===== config.mk =====
export PLATFORM = ihp-sg13g2
export DESIGN_NAME = vdc_pair_sched
export DESIGN_NICKNAME = d
export VERILOG_FILES = /design/src/rtl/vdc_pair_sched.sv
export SDC_FILE = /design/constraint.sdc
export NUM_CORES = 1
export LEC_CHECK = 0
export BUFFER_PORTS_ARGS = -buffer_cell sg13g2_buf_2
export CAP_MARGIN = 10
export CORE_MARGIN = 20
export CORE_UTILIZATION = 50
export DETAILED_ROUTE_END_ITERATION = 12
export GPL_TIMING_DRIVEN = 0
export PLACE_DENSITY = 0.82
export SETUP_SLACK_MARGIN = 0.5
export SYNTH_ARGS = -nofsm -noshare
export SYNTH_HDL_FRONTEND = slang
export SYNTH_SLANG_ARGS = --single-unit
export TNS_END_PERCENT = 100

===== constraint.sdc =====
create_clock -name clk -period 2 [get_ports clk]
set_clock_uncertainty 0.15 [all_clocks]
set_input_delay 0.1 -clock clk [delete_from_list [all_inputs] [get_ports clk]]
set_output_delay 0.1 -clock clk [all_outputs]
set_load 0.02 [all_outputs]

===== src/rtl/vdc_pair_sched.sv =====
// vdc_pair_sched: time-shares one VdC engine to produce (x, y, k) point pairs.
// For each index k the engine is run twice, first with base0 (result -> out_x) and
// then with base1 (result -> out_y). The triple is then offered on a valid/ready stream.
//
// Ports:
//   clk, rst                 clock, synchronous active-high reset
//   run, abort               start pulse (sampled in idle), level abort
//   cfg_k_start, cfg_count   first index and number of pairs, latched on run
//   cfg_base0, cfg_base1     engine base_sel for x and y, latched on run
//   busy, seq_done, error    status; error is the sticky watchdog flag
//   eng_*                    single engine handshake (start/k/base_sel out, result/done/ready in)
//   out_valid/out_ready      output stream carrying out_x, out_y, out_k
//
// Optional macro VDC_SCHED_TIMEOUT_EN: adds a watchdog of TIMEOUT_CYCLES cycles on the
// engine wait states. Without it error is tied low and the waits are unbounded.
module vdc_pair_sched #(
  parameter int unsigned TIMEOUT_CYCLES = 256
) (
  input  logic        clk,
  input  logic        rst,
  input  logic        run,
  input  logic        abort,
  input  logic [31:0] cfg_k_start,
  input  logic [15:0] cfg_count,
  input  logic [1:0]  cfg_base0,
  input  logic [1:0]  cfg_base1,
  output logic        busy,
  output logic        seq_done,
  output logic        error,
  output logic        eng_start,
  output logic [31:0] eng_k,
  output logic [1:0]  eng_base_sel,
  input  logic [31:0] eng_result,
  input  logic        eng_done,
  input  logic        eng_ready,
  output logic        out_valid,
  input  logic        out_ready,
  output logic [31:0] out_x,
  output logic [31:0] out_y,
  output logic [31:0] out_k
);

  typedef enum logic [2:0] {
    StIdle, StRdy0, StWait0, StRdy1, StWait1, StEmit, StDrain
  } state_e;

  state_e      state_q, state_d;
  logic [31:0] k_q, k_d;
  logic [15:0] rem_q, rem_d;
  logic [1:0]  base0_q, base0_d, base1_q, base1_d;
  logic [31:0] x_q, x_d, y_q, y_d;
  logic        done_q, done_d;
  logic        timeout;
  logic        timeout_hit;
  logic        run_accept;

  assign run_accept = (state_q == StIdle) && run;

`ifdef VDC_SCHED_TIMEOUT_EN
  logic [31:0] timer_q;
  logic        err_q;
  logic        waiting;

  assign waiting = (state_q == StWait0) || (state_q == StWait1) || (state_q == StDrain);
  // Fires on the TIMEOUT_CYCLES-th cycle spent in the current wait state.
  assign timeout = waiting && (({1'b0, timer_q} + 33'd1) >= 33'(TIMEOUT_CYCLES));

  always_ff @(posedge clk) begin
    if (rst) begin
      timer_q <= '0;
      err_q   <= 1'b0;
    end else begin
      if (state_d != state_q) timer_q <= '0;
      else if (waiting)       timer_q <= timer_q + 32'd1;
      if (run_accept)        err_q <= 1'b0;
      else if (timeout_hit)  err_q <= 1'b1;
    end
  end

  assign error = err_q;
`else
  logic unused_cfg;
  assign unused_cfg = ^TIMEOUT_CYCLES;
  assign timeout    = 1'b0;
  assign error      = 1'b0;
`endif

  always_comb begin
    state_d     = state_q;
    k_d         = k_q;
    rem_d       = rem_q;
    base0_d     = base0_q;
    base1_d     = base1_q;
    x_d         = x_q;
    y_d         = y_q;
    done_d      = 1'b0;
    timeout_hit = 1'b0;
    unique case (state_q)
      StIdle: begin
        // abort has no effect here, so run wins a tie.
        if (run) begin
          if (cfg_count == 16'd0) begin
            done_d = 1'b1;
          end else begin
            k_d     = cfg_k_start;
            rem_d   = cfg_count;
            base0_d = cfg_base0;
            base1_d = cfg_base1;
            state_d = StRdy0;
          end
        end
      end
      StRdy0, StRdy1: begin
        if (abort) begin
          state_d = StIdle;
          done_d  = 1'b1;
        end else if (eng_ready) begin
          state_d = (state_q == StRdy0) ? StWait0 : StWait1;
        end
      end
      StWait0, StWait1: begin
        if (eng_done) begin
          if (abort) begin
            // Done already arrived, nothing left to drain.
            state_d = StIdle;
            done_d  = 1'b1;
          end else if (state_q == StWait0) begin
            x_d     = eng_result;
            state_d = StRdy1;
          end else begin
            y_d     = eng_result;
            state_d = StEmit;
          end
        end else if (timeout) begin
          timeout_hit = 1'b1;
          state_d     = StIdle;
          done_d      = 1'b1;
        end else if (abort) begin
          state_d = StDrain;
        end
      end
      StEmit: begin
        if (abort) begin
          state_d = StIdle;
          done_d  = 1'b1;
        end else if (out_ready) begin
          k_d   = k_q + 32'd1;
          rem_d = rem_q - 16'd1;
          if (rem_q == 16'd1) begin
            state_d = StIdle;
            done_d  = 1'b1;
          end else begin
            state_d = StRdy0;
          end
        end
      end
      StDrain: begin
        // Swallow the outstanding done so a later run cannot capture it.
        if (eng_done || timeout) begin
          timeout_hit = !eng_done;
          state_d     = StIdle;
          done_d      = 1'b1;
        end
      end
      default: state_d = StIdle;
    endcase
  end

  always_ff @(posedge clk) begin
    if (rst) begin
      state_q <= StIdle;
      k_q     <= '0;
      rem_q   <= '0;
      base0_q <= '0;
      base1_q <= '0;
      x_q     <= '0;
      y_q     <= '0;
      done_q  <= 1'b0;
    end else begin
      state_q <= state_d;
      k_q     <= k_d;
      rem_q   <= rem_d;
      base0_q <= base0_d;
      base1_q <= base1_d;
      x_q     <= x_d;
      y_q     <= y_d;
      done_q  <= done_d;
    end
  end

  assign busy         = (state_q != StIdle);
  assign seq_done     = done_q;
  assign eng_k        = k_q;
  assign eng_base_sel = ((state_q == StRdy1) || (state_q == StWait1)) ? base1_q : base0_q;
  // Abort suppresses the start so the engine is never left running unobserved.
  assign eng_start    = ((state_q == StRdy0) || (state_q == StRdy1)) && eng_ready && !abort;
  assign out_valid    = (state_q == StEmit) && !abort;
  assign out_x        = x_q;
  assign out_y        = y_q;
  assign out_k        = k_q;

endmodule


# Word level (Yosys, flattened, before mapping)

Index checks and enable logic that the tools add are counted.

Flip-flop bits (word level): 120
Output and inout port bits: 135
Word-level logic and storage cells: 79

Add/sub/neg operators: 2
Eq/ne operators: 15
Mux-type cells: 34
Bitwise gates (word level): 3
Reduce and logical (&&, ||, !) cells: 17

Operators by type and width:

| cell                    | number |
|---|---|
| $mux W32                | 4 |
| $mux W16                | 4 |
| $pmux W32 S2            | 1 |
| $mux W3                 | 12 |
| $add A32 B1 Y32 const B | 1 |
| $pmux W16 S2            | 1 |
| $eq A16 B1 Y1 const B   | 1 |
| $logic_not A16 Y1       | 1 |
| $sub A16 B1 Y16 const B | 1 |
| $pmux W3 S5             | 1 |
| $ne A2 B2 Y1 const B    | 5 |
| $eq A3 B3 Y1 const B    | 3 |
| $mux W1                 | 9 |
| $ne A3 B3 Y1 const B    | 3 |
| $reduce_and A4 Y1       | 2 |
| $eq A3 B2 Y1 const B    | 2 |
| $reduce_and A6 Y1       | 1 |
| $pmux W1 S5             | 1 |
| $reduce_and A5 Y1       | 1 |
| $reduce_or A2 Y1        | 2 |
| $eq A3 B1 Y1 const B    | 1 |
| $logic_and A1 B1 Y1     | 3 |
| $logic_not A3 Y1        | 1 |
| $not A1 Y1              | 3 |
| other kinds (6)         | 7 |

# Logic depth before layout (Yosys ltp)

Gate-level depths: netlist of run 1.

Depth in word-level cells: 5
Gate-level depth with buffers: 9
Mapped depth without buffers: 6

# Worst setup path before layout of run 1

OpenSTA, ideal clock, no wires.

Path type: flip-flop to flip-flop
From: register k_q[14] (netlist: eng_k[14])
To: register k_q[31] (netlist: eng_k[31])
Setup time: 127 ps
Arrival: 1158 ps
Setup slack: 564 ps
Stages on the path, launching flop included: 7
Clock period less this slack: 1436 ps
Cells stage by stage: dfrbpq_1 > nand4_1 > buf_4 > nor4_2 > and4_1 > a221oi_1 > o21ai_1

Longest elaborated chain between the ends: 4

Ends and longest elaborated chain:

| element                | RTL line | source |
|---|---|---|
| from (decl)            | 48       | `logic [31:0] k_q, k_d;` |
| from (signal assigned) | 181      | `k_q <= k_d;` |
| $add A32 B1 Y32        | 147      | `k_d = k_q + 32'd1;` |
| $mux W32               | 146      | `end else if (out_ready) begin` |
| $mux W32               | 143      | `if (abort) begin` |
| $pmux W32 S2           | 98       | `unique case (state_q)` |

Every way passes these cells. The select of a mux whose other input is x is not followed.
A chain may end at the register's enable or synchronous reset.

# Worst setup path in the final report of run 1

From: register state_q[1]
To: register rem_q[0]

Longest elaborated chain between the ends: 3

Ends and longest elaborated chain:

| element                                                             | RTL line | source |
|---|---|---|
| from (decl)                                                         | 47       | `state_e state_q, state_d;` |
| from (signal assigned)                                              | 171      | `state_q <= StIdle;` |
| from (signal assigned)                                              | 180      | `state_q <= state_d;` |
| $eq A3 B3 Y1 / $logic_not A3 Y1 (equally long branches)             | 98       |  |
| $ne A2 B2 Y1 (no line) / $reduce_bool A2 Y1 (equally long branches) | -        |  |
| $reduce_and A5 Y1 (no line)                                         | -        |  |
| to (signal assigned)                                                | 182      | `rem_q <= rem_d;` |
| to (decl)                                                           | 49       | `logic [15:0] rem_q, rem_d;` |

Parallel ways exist; a longest one is shown, timed or not.

==> results.cfg, run 1 <==
[outcome]
status = finished, violations left
violations = max-fanout violations

[detailed_routing]
num_vias = 9778
wl_per_cell_um = 32.57
wl_mm = 48.89
viasPerCell = 6.514
drcViolationCount = 0
ant_nets = 0
drt_iter0_markers = 1126
drt_first_pass_iters = 5

[critical_path]
crit_fanout = 7
end_kind = register
crit_start = state_q[1]
r2r-end = rem_q[0]
crit_required_ps = 2050
crit_arrival_ps = 1690
crit_type = reg2reg
cp-endpoint = rem_q[0]
r2r_cells = 10
timing.critical_path.from_type = register
worstReg2RegStart = state_q[1]
rrSetupSlack_ps = 350

[cts]
root_buffer = buf_8
tritoncts = done
cts_made_buffers = 49
clkTransAtPathRegs_ps = 30
clkSinkCount = 120
clock_path_buffers = 3
htree_levels = 5
insertion_delay_ps = 370

[global_routing]
track_usage_pct = 14.00
grt_max_degree = 17
grt_pass1_vias = 8420
grt-ovfl-total = 0
grt_pass1_wl_mm = 63.34
antenna_found_initial = 0

[die]
initial_core_util_pct = 51.70
nWellTaps = 0
coreArea_mm2 = 0.02477
io_pins = 226
die_x_um = 200.0
rows = 41
dieArea_mm2 = 0.04001
die-height_um = 200.0

[synthesis]
yosysMostFrequentCell = nand2_1
synth.top_cells.by_count = 149 x nand2_1, 132 x a21oi_1, 120 x dfrbpq_1, 74 x buf_1, 64 x o21ai_1
ys_ff_latch = 120
syn_area_mm2 = 0.01281
synthFlopType = dfrbpq_1
syn_inst = 887
seq_area_frac_synth_pct = 45.91
ys_warn_count = 1
synth_area_leaders = dfrbpq_1 46%, a21oi_1 9.4%, nand2_1 8.4%
yosysTopAreaCellShare_pct = 45.91
syn_avg_cell_area_um2 = 14.44
synth.distinct_cells = 33
yosysTopAreaCell = dfrbpq_1

[power]
power_leakage_nw = 472.0
power_per_cell_area_mw_per_mm2 = 466.9
irDropWorstVdd_v = 0.01528

[timing]
slew_headroom_pct = 83.59
fin_crit_ps = 1647
drv_fanout = 1
setup_tns_ps = 0
drv_slew = 0
rsz0062_at_grt = yes
finalHoldViolations = 0
hold_ws_ps = 55.63
worst_pin_slew_ps = 411.5
clock.fmax_ghz = 0.6073
setup_viol = 0
fin_crit_sh_pct = 82.34

[layout]
nets = 1586
area_delta_synth_final_pct = 62.48
diodes = 0
final_util_pct = 84.00
drive_above_1_share_pct = 29.98

[place]
io_buffer_count = 223
gp_congestion = 0.5763
dp_hpwl_mm = 29.22

[run]
max-cap-violations = 0

[hold_path]
hold_class = in2reg
-- state kept, by name, summed over array words and instances, names as in the netlist --
name,cells
base0_q,2
base1_q,2
eng_k,32
out_x,32
out_y,32
rem_q,16
seq_done,1
state_q,3
-- stage by stage --
step,area (um^2),power (mW),worst slack [ps],std cells
after detailed placement,16110,5.547,-51.38,1287
after global placement,15690,5.435,438.1,1229
after global routing,20810,9.960,352.2,1501
after CTS,19780,9.167,443.2,1459
final,20810,9.715,353.3,1501
after floorplan,13670,4.841,564.2,1006
-- logic make-up (layout without fill, tap and decap cells) --
logic type | count (synthesis) | after routing | share of synthesized area (%)
compound gates | 247 | 247 | 18.57
buf+inv | 141 | 636 | 8.799
flops | 120 | 120 | 45.91
mux | 10 | 10 | 1.417
other cells | 2 | 121 | 0.1134
simple gates | 367 | 367 | 25.19
-- layout by cell type (no fill, tap or decap), types with 6 or more instances in the layout --
cell,count
nand3_1,22
buf_4,25
nor2b_1,10
mux2_1,10
nor3_2,10
nand4_1,18
nor2_2,6
nor3_1,16
nand2_1,145
dfrbpq_1,103
or2_1,21
nor4_1,12
dfrbpq_2,17
a21o_1,9
nor4_2,12
buf_2,270
buf_8,71
and2_1,18
tiehi,120
dlygate4sd3_1,91
o21ai_1,64
and4_1,7
a221oi_1,7
inv_1,40
nor2_1,50
buf_1,117
a21oi_2,11
a21oi_1,122
a22oi_1,34
buf_16,22
-- area by class of cell --
type | instances | area (um^2)
Buffer | 109 | 1216
Clock buffer | 49 | 1504
Multi-Input combinational cell | 624 | 5982
Clock inverter | 8 | 43.55
Timing Repair Buffer | 438 | 5100
Fill cell | 809 | 3964
Inverter | 32 | 174.2
Tie cell | 121 | 878.2
Sequential cell | 120 | 5910
-- routing by layer --
layer | GRT usage, % | routed length, um | share of wire [%] | vias up
Metal1 | - | - | - | 4253
Metal2 | 37.06 | 23410 | 48 | 4519
Metal5 | 0 | 292 | 0.60 | -
Metal4 | 1.162 | 6690 | 14 | 56
Metal3 | 19.86 | 18490 | 38 | 950
-- worst min-delay path by stage --
stage                   startpoint        end  slack [ps]  cells past startpoint
global route                 abort   rem_q[7]          50                      6
floorplan            eng_result[0]   out_x[0]          60                      2
detailed placement  eng_result[31]  out_y[31]         130                      3
CTS                          abort   rem_q[7]         0.5                      6
global placement    eng_result[23]  out_y[23]         130                      3
finish                       abort   rem_q[7]          60                      6
-- what timing repair did --
action	in CTS	in global routing
setup buffers	24	42
pin swaps	8	52
cloned	0	0
endpoints found under the setup margin	103	116
hold buffers	91	0
gates resized for setup	91	119
endpoints found under the hold margin	120	0
-- report_power, final --
part / total (mW) / switching (mW) / internal (mW)
clock: 3.38 / 0.998 / 2.38
sequential: 3.80 / 0.191 / 3.61
combinational: 2.54 / 1.37 / 1.16
total: 9.71 / 2.56 / 7.15
-- critical path, stage by stage (launching register included) --
cell and delay [ps]:
dfrbpq_2 180, buf_8 80, nand3b_1 120, buf_2 120
buf_1 90, nor3_2 140, buf_1 120, a21o_1 90
buf_8 100, o21ai_1 60, a221oi_1 230
Note: power is estimated with default switching activity, not from simulation.
==> run 2: changes to the inputs <==
--- a/config.mk
+++ b/config.mk
@@ -8,10 +8,10 @@
 export BUFFER_PORTS_ARGS = -buffer_cell sg13g2_buf_2
 export CAP_MARGIN = 10
 export CORE_MARGIN = 20
-export CORE_UTILIZATION = 50
+export CORE_UTILIZATION = 49
 export DETAILED_ROUTE_END_ITERATION = 12
 export GPL_TIMING_DRIVEN = 0
-export PLACE_DENSITY = 0.82
+export PLACE_DENSITY = 0.83
 export SETUP_SLACK_MARGIN = 0.5
 export SYNTH_ARGS = -nofsm -noshare
 export SYNTH_HDL_FRONTEND = slang
==> constraint.sdc (replaced) <==
create_clock -name clk -period 1.5 [get_ports clk]
set_clock_uncertainty 0.15 [all_clocks]
set_input_delay 0.075 -clock clk [delete_from_list [all_inputs] [get_ports clk]]
set_output_delay 0.075 -clock clk [all_outputs]
set_load 0.02 [all_outputs]
==> results.cfg, run 2 <==
[outcome]
status = did not finish
stop_error = [ERROR DPL-0038] Utilization greater than 100%, impossible to legalize
stop_stage = global routing (5_1_grt)

[synthesis]
muxShareOfSynthArea_pct = 1.417
synth_xor_area_share_pct = 0
syn_avg_cell_area_um2 = 14.44
seq_area_frac_synth_pct = 45.91
synth.distinct_cells = 33
synthSimpleGateAreaFrac_pct = 25.19
syn_area_mm2 = 0.01281
yosysMostFrequentCell = nand2_1
synthFlopType = dfrbpq_1
synth_area_leaders = dfrbpq_1 46%, a21oi_1 9.4%, nand2_1 8.4%
synth.top_cells.by_count = 149 x nand2_1, 132 x a21oi_1, 120 x dfrbpq_1, 74 x buf_1, 64 x o21ai_1
yosysTopAreaCellShare_pct = 45.91
yosysTopAreaCell = dfrbpq_1
synth_comb_area_leader = simple AND/OR/NAND/NOR gates
syn_inst = 887
ys_warn_count = 1
synth-compound-area-share_pct = 18.57
ys_ff_latch = 120

[die]
rows = 42
initial_core_util_pct = 50.01
die_x_um = 201.7
io_pins = 226
die-height_um = 201.7

[cts]
cts_made_buffers = 49
root_buffer = buf_8
htree_levels = 5
clkSinkCount = 120
clock_path_buffers = 3

[place]
dp_hpwl_mm = 29.26
io_buffer_count = 223
dp_slack_ps = -597.4
gp_congestion = 0.5888

[timing]
worst-ep-kind = sequential cell input
crit_endpoint = eng_k[31]$_SDFFE_PP0P_/D

[global_routing]
grt_max_degree = 17
-- run 2: cell families after synthesis --
family / count (synthesis)
mux: 10
flops: 120
other cells: 2
simple gates: 367
buf+inv: 141
compound gates: 247
-- run 2: stage by stage --
step           cells  setup TNS [ps]  cell area [um^2]
2_1_floorplan   1006               0             14580
3_3_place_gp    1229          -99.10             16600
3_5_place_dp    1287          -15160             17020
4_1_cts         1521          -5.270             22990
-- run 2: timing repair --
item                       4_1_cts
hold endpoints to repair       120
setup endpoints to repair      145
resized for setup              311
hold buffers                    93
pin swaps                       89
setup buffers                   80
==> run 3: changes to the inputs <==
--- a/config.mk
+++ b/config.mk
@@ -8,11 +8,10 @@
 export BUFFER_PORTS_ARGS = -buffer_cell sg13g2_buf_2
 export CAP_MARGIN = 10
 export CORE_MARGIN = 20
-export CORE_UTILIZATION = 49
+export CORE_UTILIZATION = 35
 export DETAILED_ROUTE_END_ITERATION = 12
 export GPL_TIMING_DRIVEN = 0
-export PLACE_DENSITY = 0.83
-export SETUP_SLACK_MARGIN = 0.5
+export PLACE_DENSITY_LB_ADDON = 0.15
 export SYNTH_ARGS = -nofsm -noshare
 export SYNTH_HDL_FRONTEND = slang
 export SYNTH_SLANG_ARGS = --single-unit
==> constraint.sdc (replaced) <==
create_clock -name clk -period 2 [get_ports clk]
set_clock_uncertainty 0.15 [all_clocks]
set_input_delay 0.1 -clock clk [delete_from_list [all_inputs] [get_ports clk]]
set_output_delay 0.1 -clock clk [all_outputs]
set_load 0.02 [all_outputs]
==> results.cfg, run 3 (synthesis results as in run 1) <==
[detailed_routing]
wl_per_cell_um = 28.13
ant_nets = 0
wl_metal3_mm = 18.10
wl_metal4_mm = 1.319
drcViolationCount = 0
drt_iter0_markers = 457
viasPerCell = 5.599
drt-metal2-wl_mm = 21.06
num_vias = 8057
wl_mm = 40.49
drt_first_pass_iters = 4

[layout]
final_cells = 1439
final_common_cell = buf_2
diodes = 0
area_delta_synth_final_pct = 50.33
fin_area_mm2 = 0.01925
nets = 1524
final_cell_mix = 251 x buf_2, 149 x nand2_1, 131 x a21oi_1
drive_above_1_share_pct = 22.79

[power]
power_per_cell_area_mw_per_mm2 = 473.4
p_switching_mw = 2.308
p_comb_share_pct = 21.4
power_leakage_nw = 1140
p_sw_share_pct = 25.33
p_clk_share_pct = 37.0
seqPwrFrac_pct = 41.6
p_int_mw = 6.805
irDropWorstVdd_v = 0.009969

[critical_path]
crit_start = rem_q[4]
worstPathCellList = nor4_1 > nand4_1 > or3_1 > a221oi_1 > a21oi_1 > dlygate4sd3_1
crit_slowest_cell = dlygate4sd3_1
crit_fanout = 6
crit_arrival_ps = 1970
crit_required_ps = 2100
worstReg2RegStart = rem_q[4]
critPathMaxStageDelay_ps = 380
end_kind = register
timing.critical_path.from_type = register
crit_type = reg2reg

[timing]
drv_fanout = 1
fin_crit_ps = 1871
fin_crit_sh_pct = 93.54
rsz0062_at_grt = no
setup_viol = 0
slew_headroom_pct = 82.93
fin_ws_ps = 129.1
clock.fmax_ghz = 0.5345
worst_pin_slew_ps = 427.9
drv_slew = 0
finalHoldViolations = 0
setup_tns_ps = 0

[cts]
tritoncts = done
clkSinkCount = 120
cts_made_buffers = 49
clkTransAtPathRegs_ps = 20
clock_path_buffers = 3
cts_setup_buffers = 0
insertion_delay_ps = 370
htree_levels = 5
root_buffer = buf_8

[outcome]
violations = max-fanout violations
status = finished, violations left

[global_routing]
use_metal2_pct = 24.22
use_metal3_pct = 15.80
grt_pass1_vias = 8153
grtUsagemetal4_pct = 0.4302
grt-ovfl-total = 0
grt_max_degree = 17
grt_busiest_layer = Metal2
grt_pass1_wl_mm = 60.55
antenna_found_initial = 0
track_usage_pct = 9.882

[die]
nWellTaps = 0
rows = 49
io_pins = 226
coreArea_mm2 = 0.03538
die_x_um = 231.3
dieArea_mm2 = 0.05349
initial_core_util_pct = 36.19
die-height_um = 231.3

[hold_path]
holdCritStartpoint = cfg_count[14]
hold_class = in2reg

[place]
dp_slack_ps = -109.2
dp_hpwl_mm = 31.17
dpl-instance-area_mm2 = 0.01611
dp_cells = 1287
gp_congestion = 0.5862
io_buffer_count = 223

[run]
max-cap-violations = 0
-- run 3: critical path, delay by kind of cell, from the launching register on --
kind	cells	cell delay, ps
AO/OA/AOI/OAI	2	260
buffers and inverters	1	380
flip-flops	1	220
AND/OR/NAND/NOR	3	740
-- run 3: final timing paths --
kind	end	slack [ps]	depth (start not counted)
setup / recovery	rem_q[15]	130	6
hold / removal	seq_done	100	7
setup reg to reg	rem_q[15]	130	6
hold reg to reg	out_y[20]	140	2
-- run 3: per-stage QoR --
stage                     hold WS, ps  utilization, %  total power [mW]
after floorplan                 55.76               -             4.841
after global placement          128.0           44.35             5.492
after detailed placement        131.9           45.54             5.597
after CTS                       88.89           54.32             9.132
after global routing            111.4           54.40             9.487
final                           100.3           54.40             9.114
-- run 3: final cells by class --
cell class                 instances  area, um^2
sequential                       120        5879
clock inverter                     8       43.55
multi-input combinational        624        5813
tie                              121       878.2
inverter                          32       174.2
fill                            2001       16130
clock buffer                      49        1504
buffer                           109       952.6
timing repair buffer             376        4006
-- run 3: timing repair --
action                     4_1_cts  5_1_grt
hold endpoints to repair       120        0
setup endpoints to repair       13       19
resized for setup                2        7
hold buffers                    95        0
-- run 3: layer usage --
metal   up-vias  part of all wire, %
Metal5        -                    0
Metal4        0                  3.3
Metal3      207                   45
Metal2     3731                   52
Metal1     4119                    -
-- run 3: power by group through the flow --
stage,sequential (mW),combinational [mW],clock [mW]
after floorplan,3.83,1.01,0
after global placement,3.81,1.69,0
after detailed placement,3.81,1.78,0
after CTS,3.79,1.94,3.40
after global routing,3.82,2.12,3.55
final,3.79,1.95,3.37
==> run 4: changes to the inputs <==
--- a/config.mk
+++ b/config.mk
@@ -7,8 +7,8 @@
 export LEC_CHECK = 0
 export BUFFER_PORTS_ARGS = -buffer_cell sg13g2_buf_2
 export CAP_MARGIN = 10
-export CORE_MARGIN = 20
-export CORE_UTILIZATION = 35
+export CORE_MARGIN = 35
+export CORE_UTILIZATION = 28
 export DETAILED_ROUTE_END_ITERATION = 12
 export GPL_TIMING_DRIVEN = 0
 export PLACE_DENSITY_LB_ADDON = 0.15
==> results.cfg, run 4 (synthesis results as in run 1) <==
[outcome]
status = finished, violations left
violations = max-fanout violations

[cts]
tritoncts = done
insertion_delay_ps = 370
clock_path_buffers = 3
root_buffer = buf_8
clkTransAtPathRegs_ps = 30
htree_levels = 5
cts_made_buffers = 49
clkSinkCount = 120

[hold_path]
hold_class = in2reg

[place]
gp_congestion = 0.5518
io_buffer_count = 223
dp_cells = 1287
dp_hpwl_mm = 36.60

[detailed_routing]
num_vias = 7918
drt_first_pass_iters = 4
drt_iter0_markers = 345
drcViolationCount = 0
ant_nets = 0
wl_per_cell_um = 31.72
wl_mm = 45.70
viasPerCell = 5.495

[die]
die-height_um = 283.9
io_pins = 226
nWellTaps = 0
coreArea_mm2 = 0.04441
dieArea_mm2 = 0.08058
initial_core_util_pct = 28.84
die_x_um = 283.9
rows = 55

[timing]
drv_slew = 0
rsz0062_at_grt = no
drv_fanout = 1
slew_headroom_pct = 83.60
clock.fmax_ghz = 0.5241
fin_crit_ps = 1908
fin_crit_sh_pct = 95.40
setup_viol = 0
worst_pin_slew_ps = 411.3
finalHoldViolations = 0

[critical_path]
timing.critical_path.from_type = register
worstPathCellList = buf_1 > buf_2 > nor2_1 > nand4_1 > dlygate4sd3_1 > a21oi_1 > dlygate4sd3_1
crit_slowest_cell = dlygate4sd3_1
cp_common_cell = dlygate4sd3_1
crit_fanout = 8
crit_family = buffers and inverters
end_kind = register
critPathMaxStageDelay_ps = 400
crit_type = reg2reg
crit_required_ps = 2090
crit_arrival_ps = 2000
crit_buf_inv = 4

[layout]
nets = 1526
area_delta_synth_final_pct = 50.38
diodes = 0
fillers = 2820
final_cells = 1441
final_common_cell = buf_2
drive_above_1_share_pct = 22.76
final_cell_mix = 249 x buf_2, 148 x nand2_1, 131 x buf_1, 131 x a21oi_1

[global_routing]
grt_pass1_wl_mm = 65.72
grt_max_degree = 17
antenna_found_initial = 0
track_usage_pct = 7.312
grt_pass1_vias = 8303
grt-ovfl-total = 0

[power]
p_sw_share_pct = 25.74
p_comb_share_pct = 21.6
p_clk_share_pct = 37.0
power_leakage_nw = 1684
seqPwrFrac_pct = 41.4
p_switching_mw = 2.357
p_int_mw = 6.797
total_power_mw = 9.156
power_per_cell_area_mw_per_mm2 = 475.4
irDropWorstVdd_v = 0.007765

[run]
max-cap-violations = 0
==> run 4: area by class of cell <==
| class | instances | area, um^2 | share of cell area, % |
|---|---|---|---|
| multi-input combinational | 624 | 5819 | 30.21 |
| timing repair buffer | 378 | 4008 | 20.81 |
| clock inverter | 8 | 43.55 | 0.2261 |
| inverter | 32 | 174.2 | 0.9045 |
| sequential | 120 | 5879 | 30.53 |
| buffer | 109 | 952.6 | 4.946 |
| tie | 121 | 878.2 | 4.560 |
| clock buffer | 49 | 1504 | 7.810 |
==> run 4: power by group through the flow <==
stage               Clock [mW]  Sequential [mW]  Combinational [mW]
floorplan                    0             3.83                1.01
global placement             0             3.81                1.74
detailed placement           0             3.81                1.83
CTS                       3.44             3.79                1.98
global route              3.57             3.82                2.17
finish                    3.39             3.79                1.98
==> run 4: final timing paths <==
kind                 start  slack, ps  cells after the start        end
min reg2reg       out_y[7]        140                      2   out_y[7]
max             state_q[2]         90                      7  rem_q[15]
max reg2reg     state_q[2]         90                      7  rem_q[15]
min          eng_result[5]        140                      4   out_y[5]
==> run 4: worst reg2reg max path, stage by stage, from the launching register on <==
cell and delay, ps:
dfrbpq_1 220, buf_1 150, buf_2 150, nor2_1 140, nand4_1 130, dlygate4sd3_1 400, a21oi_1 60, dlygate4sd3_1 380
==> run 4: through the flow <==
stage	cell area, um^2	setup WS, ps	hold WS [ps]	util [%]	setup TNS (ps)
floorplan	13670	564.2	55.76	-	0
global placement	15690	323.7	128.8	35.34	0
detailed placement	16110	-133.8	133.7	36.29	-774.2
CTS	19210	26.60	95.78	43.25	0
global route	19260	0.3728	96.18	43.37	0
finish	19260	91.97	138.8	43.37	0
==> run 4: layer usage <==
metal   share of wire [%]  routed length [um]  track usage [%]
Metal4                1.9                 877          0.05762
Metal3                 49               22290            12.83
Metal2                 49               22530            16.70
Metal5                  0                   0                0
==> run 4: timing repair <==
action | 4_1_cts | 5_1_grt
hold buffers | 94 | 0
endpoints found under the hold margin | 120 | 0
setup buffers | 0 | 3
pin swaps | 0 | 4
setup endpoints to repair | 10 | 15
gates resized for setup | 3 | 6
